## config.mk

```make
export PLATFORM = asap7
export DESIGN_NAME = mac_neuron_accumulator
export DESIGN_NICKNAME = d
export VERILOG_FILES = /design/src/rtl/mac_neuron_accumulator.sv
export SDC_FILE = /design/constraint.sdc
export NUM_CORES = 1
export LEC_CHECK = 0
export ABC_AREA = 1
export BUFFER_PORTS_ARGS = -buffer_cell BUFx4_ASAP7_75t_R
export CAP_MARGIN = 10
export CORE_MARGIN = 2
export CORE_UTILIZATION = 40
export CORNER = BC
export CTS_CLUSTER_SIZE = 8
export DETAILED_ROUTE_END_ITERATION = 10
export PLACE_DENSITY = 0.57
export SLEW_MARGIN = 20
export SYNTH_ARGS = -nofsm -noshare
export SYNTH_HDL_FRONTEND = slang
export SYNTH_SLANG_ARGS = --single-unit
```

## constraint.sdc

```tcl
# times in ps, capacitances in fF
create_clock -name clk -period 1400 [get_ports clk]
set_input_delay 70 -clock clk [delete_from_list [all_inputs] [get_ports clk]]
set_output_delay 70 -clock clk [all_outputs]
set_load 1 [all_outputs]
```

## src/rtl/mac_neuron_accumulator.sv

```systemverilog
// Sequential multiply-accumulate neuron core: accumulates data*weight over an in_last-terminated
// vector, then rescales (floor shift) and saturates onto a valid/ready output. Option: MAC_BIAS_EN.
module mac_neuron_accumulator #(
    parameter int precision = 16,
    parameter int FRAC_BITS = 8,
    parameter int ACC_W     = 40
) (
    input  logic                        clk,
    input  logic                        rst,
    input  logic                        in_valid,
    output logic                        in_ready,
    input  logic signed [precision-1:0] in_data,
    input  logic signed [precision-1:0] in_weight,
    input  logic                        in_last,
    output logic                        out_valid,
    input  logic                        out_ready,
    output logic signed [precision-1:0] out_data
`ifdef MAC_BIAS_EN
    ,
    input  logic signed [precision-1:0] bias
`endif
);

    typedef enum logic [0:0] {
        ST_ACCUM = 1'b0,
        ST_HOLD  = 1'b1
    } state_t;

    localparam logic signed [ACC_W-1:0] L_SAT_MAX =
        {{(ACC_W-precision+1){1'b0}}, {(precision-1){1'b1}}};
    localparam logic signed [ACC_W-1:0] L_SAT_MIN =
        {{(ACC_W-precision+1){1'b1}}, {(precision-1){1'b0}}};

    function automatic logic signed [precision-1:0] sat_q(input logic signed [ACC_W-1:0] v);
        logic signed [precision-1:0] res;
        if (v > L_SAT_MAX) begin
            res = L_SAT_MAX[precision-1:0];
        end else if (v < L_SAT_MIN) begin
            res = L_SAT_MIN[precision-1:0];
        end else begin
            res = v[precision-1:0];
        end
        return res;
    endfunction

    state_t                         r_state;
    logic signed [ACC_W-1:0]        r_acc;
    logic signed [precision-1:0]    r_out_data;
    logic                           r_out_valid;
    logic                           r_in_ready;

    state_t                         w_state_nxt;
    logic signed [ACC_W-1:0]        w_acc_nxt;
    logic signed [precision-1:0]    w_out_data_nxt;
    logic                           w_out_valid_nxt;
    logic                           w_in_ready_nxt;

    logic                           w_accept;
    logic                           w_handshake;
    logic signed [2*precision-1:0]  w_prod;
    logic signed [ACC_W-1:0]        w_prod_ext;
    logic signed [ACC_W-1:0]        w_base;
    logic signed [ACC_W-1:0]        w_sum;
    logic signed [ACC_W-1:0]        w_scaled;

    assign w_accept    = in_valid && r_in_ready;
    assign w_handshake = r_out_valid && out_ready;
    assign w_prod      = in_data * in_weight;
    assign w_prod_ext  = {{(ACC_W-2*precision){w_prod[2*precision-1]}}, w_prod};

`ifdef MAC_BIAS_EN
    logic                    r_first;
    logic signed [ACC_W-1:0] w_bias_ext;

    assign w_bias_ext = {{(ACC_W-precision){bias[precision-1]}}, bias} <<< FRAC_BITS;
    // The bias replaces the (already cleared) accumulator only on the first beat of a vector.
    assign w_base     = r_first ? w_bias_ext : r_acc;

    // First-beat flag: armed by reset and by each result handshake.
    always_ff @(posedge clk) begin
        if (rst) begin
            r_first <= 1'b1;
        end else if (w_handshake) begin
            r_first <= 1'b1;
        end else if (w_accept) begin
            r_first <= 1'b0;
        end else begin
            r_first <= r_first;
        end
    end
`else
    assign w_base = r_acc;
`endif

    assign w_sum    = w_base + w_prod_ext;
    assign w_scaled = w_sum >>> FRAC_BITS;

    // Next-state and next-output decode for the ACCUM/HOLD controller.
    always_comb begin
        w_state_nxt     = r_state;
        w_acc_nxt       = r_acc;
        w_out_data_nxt  = r_out_data;
        w_out_valid_nxt = r_out_valid;
        w_in_ready_nxt  = r_in_ready;
        case (r_state)
            ST_ACCUM: begin
                w_in_ready_nxt  = 1'b1;
                w_out_valid_nxt = 1'b0;
                if (w_accept) begin
                    w_acc_nxt = w_sum;
                    if (in_last) begin
                        w_state_nxt     = ST_HOLD;
                        w_out_data_nxt  = sat_q(w_scaled);
                        w_out_valid_nxt = 1'b1;
                        w_in_ready_nxt  = 1'b0;
                    end else begin
                        w_state_nxt = ST_ACCUM;
                    end
                end else begin
                    w_state_nxt = ST_ACCUM;
                end
            end
            ST_HOLD: begin
                if (w_handshake) begin
                    w_state_nxt     = ST_ACCUM;
                    w_acc_nxt       = {ACC_W{1'b0}};
                    w_out_valid_nxt = 1'b0;
                    w_in_ready_nxt  = 1'b1;
                end else begin
                    w_out_valid_nxt = 1'b1;
                    w_in_ready_nxt  = 1'b0;
                end
            end
            default: begin
                w_state_nxt     = ST_ACCUM;
                w_acc_nxt       = {ACC_W{1'b0}};
                w_out_valid_nxt = 1'b0;
                w_in_ready_nxt  = 1'b1;
            end
        endcase
    end

    // State and output registers with synchronous reset.
    always_ff @(posedge clk) begin
        if (rst) begin
            r_state     <= ST_ACCUM;
            r_acc       <= {ACC_W{1'b0}};
            r_out_data  <= {precision{1'b0}};
            r_out_valid <= 1'b0;
            r_in_ready  <= 1'b1;
        end else begin
            r_state     <= w_state_nxt;
            r_acc       <= w_acc_nxt;
            r_out_data  <= w_out_data_nxt;
            r_out_valid <= w_out_valid_nxt;
            r_in_ready  <= w_in_ready_nxt;
        end
    end

    assign in_ready  = r_in_ready;
    assign out_valid = r_out_valid;
    assign out_data  = r_out_data;

endmodule

```

# After elaboration in Yosys (flattened, before gate mapping)
# Index checks and enable logic that the tools add are counted.
[word_totals]
wordCells = 28
output_inout_bits = 18
reg_bits = 58
[classes]
n_eq_ne = 2
n_mul = 1
order_cmp = 2
bitwise = 1
reduce_logical = 4
mux = 13
add_sub_neg = 1
[op_table]
columns = ["operator", "n"]
rows = [
  ["two-way mux 40 bit", 2],
  ["case mux 40 bit (2 select lines)", 1],
  ["adder 40 x 32 -> 40 bit", 1],
  ["greater-than comparator 32 x 16 -> 1 bit, second input constant", 1],
  ["< comparator 32 x 16 -> 1 bit, second input constant", 1],
  ["multiplier 16 x 16 -> 32 bit", 1],
  ["two-way mux 16 bit", 2],
  ["two-way mux 1 bit", 6],
  ["case mux 1 bit (2 select lines)", 2],
  ["AND reduction 3 bit", 1],
  ["logical AND 1 bit", 2],
  ["!= test 2 x 1 -> 1 bit, second input constant", 1],
  ["!= test 2 bit, second input constant", 1],
  ["AND reduction 2 bit", 1],
  ["NOT 1 bit", 1],
]

# Depth between registers and ports, before layout
# Gate-level depths: netlist (run 1).
[depth]
ltp_word = 5
depth_mapped = 31

# Worst setup path after synthesis (run 1)
# OpenSTA, ideal clock, no wires.
[synth_timing]
path_kind = "input -> register"
from = "input in_data[15]"
to = "register r_out_data[0], in the netlist out_data[0]"
arrival_time_ps = 762.9
slack_ps = 622.2
setup_ps = 14.9
stages = 30
cell_sequence = "BUFx2 > BUFx2 > AND2x2 > AND2x2 > AO21x1 > INVx1 > FAx1 > INVx1 > FAx1 > INVx1 > FAx1 > FAx1 > INVx1 > FAx1 > XOR2x2 > AND2x2 > AND2x2 > AND3x1 > AND2x2 > NAND2x2 > NAND2x1 > NOR2x1 > NOR2x1 > NAND2x1 > NOR2x1 > NAND2x1 > OAI21x1 > BUFx12f > NAND2x2 > AOI21x1"
[synth_via]
elab_chain_cells = 5
[synth_rtl]
columns = ["element", "line", "rtl"]
rows = [
  ["from (decl)", "12", "input logic signed [precision-1:0] in_data,"],
  ["multiplier 16 x 16 -> 32 bit *", "68", "assign w_prod = in_data * in_weight;"],
  ["adder 40 x 32 -> 40 bit *", "95", "assign w_sum = w_base + w_prod_ext;"],
  ["< comparator 32 x 16 -> 1 bit", "38", "end else if (v < L_SAT_MIN) begin"],
  ["two-way mux 16 bit", "38", ""],
  ["two-way mux 16 bit *", "36", "if (v > L_SAT_MAX) begin"],
  ["to (signal assigned)", "148", "r_out_data <= {precision{1'b0}};"],
  ["to (signal assigned)", "154", "r_out_data <= w_out_data_nxt;"],
  ["to (decl)", "48", "logic signed [precision-1:0] r_out_data;"],
]
# Mark *: on every way between the ends. The rest lies on a longest branch, timed or not.
# A chain may end at the register's enable or synchronous reset.

# Final worst setup path (run 1)
[layout_timing]
from = "input in_data[15]"
to = "register r_out_data[9], in the netlist out_data[9]"
# Same word-level chain as after synthesis.

==> results of run 1 <==
==> kinds of logic after synthesis <==
| family | count (synthesis) |
|---|---|
| xor gates and xnor gates | 180 |
| and+or+nand+nor | 579 |
| buffers and inverters | 645 |
| DFF | 58 |
| adders and majority gates | 304 |
| AOI/OAI and AO/OA | 231 |
==> through the flow <==
stage               cell area (um2)  hold WS, ps
global route                  222.6        47.28
global placement              220.1        45.31
CTS                           222.2        45.87
finish                        222.6        45.66
detailed placement            220.1        45.35
floorplan                     215.4        44.06
==> sequential cells by signal (all words and copies together) (netlist names) <==
| register | cells |
|---|---|
| out_valid | 1 |
| in_ready | 1 |
| r_acc | 40 |
| out_data | 16 |
==> worst register-to-register path, stage delays in order, from the launching register on <==
cell and delay (ps):
DFFHQNx1 49, XOR2x2 35, FAx1 29, INVx1 14, FAx1 65, AOI21x1 34, FAx1 70, XNOR2x2 34
NOR2x1 10, AOI21x1 13, OAI21x1 16, AOI21x1 16, OAI21x1 16, AOI21x1 18, OAI21x1 13, AOI21x1 15
XOR2x1 23, INVx1 10, NOR2x1 9, NAND2x1 8, OAI21x1 78, NAND2x1 27, AOI21x1 11
==> layout by cell type, fill, tap and decap left out, drive strengths merged <==
cell type,instances
OA211,1
OR3,1
AO22,13
NOR2,101
NAND3,8
AND2,283
XNOR2,24
BUF,68
XOR2,156
INV,575
NOR3,5
MAJ,8
NAND2,129
OAI21,29
OA21,15
DFFHQN,58
AOI22,4
AO21,98
FA,296
OA22,1
OR2,9
AND3,43
OAI22,6
AO32,8
AO221,2
AOI21,54
==> worst min path at each step <==
stage                            start  cells after the start            to
final                      out_data[5]                      2   out_data[5]
after global routing       out_data[5]                      2   out_data[5]
after CTS                  out_data[5]                      2   out_data[5]
after detailed placement   out_data[5]                      2   out_data[5]
after global placement    out_data[14]                      2  out_data[14]
after floorplan           out_data[10]                      2  out_data[10]
==> synth_stat cells, types with 6 or more instances <==
master	n	area, um2
AND2x2	282	24.67
AND3x1	43	3.762
AO21x1	97	8.486
AO22x1	13	1.706
AO32x1	8	0.9331
AOI21x1	54	6.299
BUFx2	59	4.301
BUFx3	7	0.6124
DFFHQNx1	58	16.91
FAx1	296	60.42
INVx1	571	24.98
MAJx2	8	1.050
NAND2x1	111	9.710
NAND2x2	18	2.624
NAND3x1	8	1.283
NOR2x1	100	8.748
OA21x2	15	1.531
OAI21x1	29	3.383
OAI22x1	6	0.8748
OR2x2	9	0.7873
XNOR2x2	24	3.849
XOR2x2	153	24.54
==> final cells by class <==
class | instances | area, um2
Sequential cell | 58 | 16.91
Fill cell | 2820 | 307.8
Timing Repair Buffer | 56 | 5.978
Tap cell | 170 | 4.957
Clock inverter | 2 | 0.1458
Clock buffer | 12 | 1.925
Multi-Input combinational cell | 1294 | 167.6
Inverter | 573 | 25.11
==> per-layer routing <==
layer	up-vias	part of all wire (%)	track usage (%)	routed length [um]
M1	5089	-	-	-
M2	8204	37	16.02	1561
M3	489	55	16.21	2326
M4	71	5.5	0.9350	233
M5	2	2.1	0.9651	90
M6	2	0	0	0
M7	-	0	0	0
==> impl_results.md, run 1 <==
- Peak Freq: 1146 MHz
- Total GRT Usage: 7.137%
- Area Growth Syn to Fin: 3.337%
- IO buf count: between 50 and 60
- RePlAce Congestion: around 0.58
- Slowest stage delay, CP: 105 ps
- CTS Buffer Depth: 2
- CTS resizes: 0
- Initial core utilization: between 40 and 50%
- Core Area: about 530 um2
- Critical Path End: out_data[9]
- Final ANT Viol Nets: 0
- Startpoint types: input port
- Post-route setup TNS: 0 ps
- Vias in the first global route: roughly 14000
- Final WS setup: between 500 and 600 ps
- Netlist Area Pre-Place: 215.4 um2
- Syn Area/Cell: around 0.11 um2
- Outcome: completed
- Share of cells above drive strength 1: about 30%
- Net Count, Synth: between 2000 and 2500
- Worst EP required: roughly 1400 ps
- Die Width: 27.21 um
- Adder-cell share of the synthesized area: between 20 and 30%
- Max Cap Violations: 0
- XOR/XNOR Fraction of Synth Area: between 10% and 20%
- Largest net degree at the start of global routing: 42
- Type of the tightest min-delay check: flip-flop to flip-flop
- DR vias: about 14000
- Die height: roughly 27 um
- Skew-Pair Late Insertion Delay: 40 ps
- Largest family of logic cells by synthesized area: adder cells
- Yosys synthesis warning count: 1
- Slew headroom: a little under a third
- Reg2reg setup slack: 774 ps
- Ys flop type: DFFHQNx1
- Number of clock buffers inserted by TritonCTS: 9
- Clk root buf: BUFx8
- RSZ-0062 raised after global routing: false
- Post-CTS Setup Bufs: 0
- FF-to-FF path depth: 22
- CP startpoint: in_data[15]
- Nets@finish: roughly 2300
- Compound-Gate Fraction of Synth Area: roughly 11%
- Crit path max-delay family: adder cells
- 1st-iter DRT viols: 255
- H-tree depth: 3
- Site row count: 85
- Dpl ws: about 500 ps
- Worst Tran Pin Value: ~220 ps
- Post-layout util: between 40% and 50%
- Async SR Flop Fraction: 0%
- Vias per Instance: 6.400
- HPWL after detailed placement: 3.745 mm
- WP depth: 27
- IO Count: 55
- Reg2reg start: r_acc[6]
- Register area share after synthesis: 7.851%
- RR Endpoint: out_data[9]
- Tmin final: just under 900 ps
- Setup Skew: roughly 3 ps
- CP bufs+invs: 4
- Crit Path Max Fanout: 41
- Synth Register Bits: 58
- Detailed Routing Iterations Pass 1: 4
- Mapped Cells: roughly 2000
- Crit. End Element: flip-flop
- Worst-path clk slew: between 10 and 15 ps
- Total grt overflow: 0
- # diodes: 0
- # setup viols final: 0
- Final hold violation count: 0
- Kind of critical path: input port to flip-flop
- Detailed Route WL: 4.214 mm
- Simple-gate share of the synthesized area: about 24%
- Synth cell types: 37
- CTS tree: built
- Final Cycle Share: just over 60%
- Die ar.: 740.2 um2
- First-pass GRT wire length: 7.005 mm
- Cell total after placement: between 2000 and 2500
- Avg WL per Cell: 1.946 um
- Drt drc: 0
- Slew Viols, Final: 0
- Critical Path AT: between 800 and 900 ps
- Slowest cell on crit path: FAx1
- Clock Sinks: between 50 and 60
- Post-route insts no fill: between 2000 and 2500
- CTS Hold Bufs: 0
Power of run 1 is not shown: default switching activity piles up to over one toggle a cycle in this logic, so the estimate is an artifact.
==> run 2: changes to the inputs <==
--- a/config.mk
+++ b/config.mk
@@ -13,7 +13,7 @@
 export CORNER = BC
 export CTS_CLUSTER_SIZE = 8
 export DETAILED_ROUTE_END_ITERATION = 10
-export PLACE_DENSITY = 0.57
+export PLACE_DENSITY = 0.59
 export SLEW_MARGIN = 20
 export SYNTH_ARGS = -nofsm -noshare
 export SYNTH_HDL_FRONTEND = slang
==> constraint.sdc (replaced) <==
# times in ps, capacitances in fF
create_clock -name clk -period 735 [get_ports clk]
set_input_delay 36.75 -clock clk [delete_from_list [all_inputs] [get_ports clk]]
set_output_delay 36.75 -clock clk [all_outputs]
set_load 1 [all_outputs]
==> run 2 against run 1 <==
Clock skew barely moved. Global-route usage fell by 0.072 points. Critical path depth rose by 2. First-iteration DRC count fell by 44%. Worst hold slack got worse by 23 ps. Critical endpoint is now out_data[8]. Critical path type unchanged.
==> impl_results.md, run 2 (same netlist as run 1, synthesis figures left out) <==
- Outcome: completed
- Area Growth Syn to Fin: 4.311%
- Share of cells above drive strength 1: 29.92% (+0.54 points)
- Die Width: 27.21 um (unchanged)
- Kind of critical path: input port to flip-flop
- # setup viols final: 0 (unchanged)
- DR vias: 13880 (+0.13%)
- Startpoint types: input port
- Most used cell, CP: FAx1
- Worst EP required: 762 ps (-664 ps)
- Clk root buf: BUFx8
- Setup Skew: 3.013 ps (+0.009830 ps)
- Number of clock buffers inserted by TritonCTS: 9 (unchanged)
- Final WS setup: 48.12 ps (-479.6 ps)
- Final Instance Area: 224.7 um2 (+0.94%)
- Nets@finish: 2337 (+0.52%)
- Tmin final: slightly below 700 ps
- DP Area: 221.4 um2 (+0.59%)
- M4 WL post-DR: 207 um (-11%)
- Reg2reg start: r_acc[6]
- Final hold violation count: 0 (unchanged)
- Most frequent cells in the layout: INVx1 (570), FAx1 (296), AND2x2 (282)
- Slew Viols, Final: 0 (unchanged)
- IO Count: 55 (unchanged)
- Final Cycle Share: 93.45%
- # diodes: 0 (unchanged)
- Core Area: 530.4 um2 (unchanged)
- Critical Path AT: 714 ps (-184 ps)
- Crit. End Element: flip-flop
- RePlAce Congestion: 0.5727 (-1.6%)
- Most common cell after layout, fill and taps aside: INVx1
- Hold_sp: out_ready
- Peak Freq: ~1500 MHz
- Post-route setup TNS: 0 ps (unchanged)
- Max FFs per register: 40 (unchanged)
- Skew-Pair Late Insertion Delay: 41 ps (about the same)
- Wl on M2: 1.569 mm (+0.51%)
- Total GRT Usage: 7.065% (-0.072 points)
- Clock Sinks: 58 (unchanged)
- Top reg by flops: r_acc
- Initial core utilization: 40.62% (unchanged)
- Vias in the first global route: 14490 (+2.9%)
- Crit Path Max Fanout: 19 (-54%)
- Total grt overflow: 0 (unchanged)
- Type of the tightest min-delay check: input port to flip-flop
- Die ar.: 740.2 um2 (unchanged)
- Detailed Routing Iterations Pass 1: 4 (unchanged)
- CTS Buffer Depth: 2 (unchanged)
- Worst-path clk slew: 11 ps (about the same)
- CTS resizes: 0 (unchanged)
- Post-CTS Setup Bufs: 0 (unchanged)
- Die height: 27.21 um (unchanged)
- First-pass GRT wire length: 6.984 mm (-0.30%)
- Slew headroom: 35.25% (+3.4 points)
- Vias per Instance: 6.368 (-0.51%)
- Slowest stage delay, CP: 51 ps (-54 ps)
- Drt drc: 0 (unchanged)
- CTS tree: built
- Slowest cell on crit path: FAx1
- Wire length on M3: 2.259 mm (-2.9%)
- Avg WL per Cell: 1.892 um (-2.8%)
- Dpl ws: 6.096 ps (-495.0 ps)
- Site row count: 85 (unchanged)
- Largest net degree at the start of global routing: 42 (unchanged)
- Worst Hold Slack: 22.70 ps (-22.96 ps)
- CTS Hold Bufs: 0 (unchanged)
- Detailed Route WL: 4.122 mm (-2.2%)
- HPWL after detailed placement: 3.639 mm (-2.8%)
- IO buf count: 54 (unchanged)
- Worst Tran Pin Value: 207.2 ps (-10.92 ps)
- RSZ-0062 raised after global routing: false
- CP startpoint: in_data[15]
- Max Cap Violations: 0 (unchanged)
- 1st-iter DRT viols: 142 (-44%)
- H-tree depth: 3 (unchanged)
- Final ANT Viol Nets: 0 (unchanged)
run 2: layout make-up:
class | count | area, um2
sequential | 58 | 16.91
clock buffer | 16 | 3.339
tap | 170 | 4.957
timing repair buffer | 68 | 6.794
inverter | 573 | 25.12
multi-input combinational | 1294 | 167.6
fill | 2834 | 305.7
run 2: metrics by stage:
step,std cells,util (%)
2_1_floorplan,1997,-
3_3_place_gp,2163,41.74
3_5_place_dp,2163,41.74
4_1_cts,2179,42.37
5_1_grt,2179,42.37
6_report,2179,42.37
run 2: path summary, 6_finish.rpt:
kind / end / slack (ps) / cells after the start
hold / removal: out_valid / 23 / 3
setup reg to reg: out_data[11] / 146 / 21
hold reg to reg: out_data[12] / 46 / 2
setup / recovery: out_data[8] / 48 / 29
run 2: critical path: cells and delay by family:
family	cells	cell delay (ps)
simple gates	13	180
fa+ha+maj	5	225
xor+xnor	3	99
buf+inv	6	135
compound gates	2	19
run 2: metal layers:
layer / GRT usage, % / up-vias / part of all wire (%)
M1: - / 5115 / -
M2: 16.01 / 8259 / 38
M3: 16.00 / 439 / 55
M4: 0.7313 / 62 / 5.0
M5: 1.051 / 0 / 2.1
M6: 0 / 0 / 0
M7: 0 / - / 0
Power of run 2 is left out for the same reason.
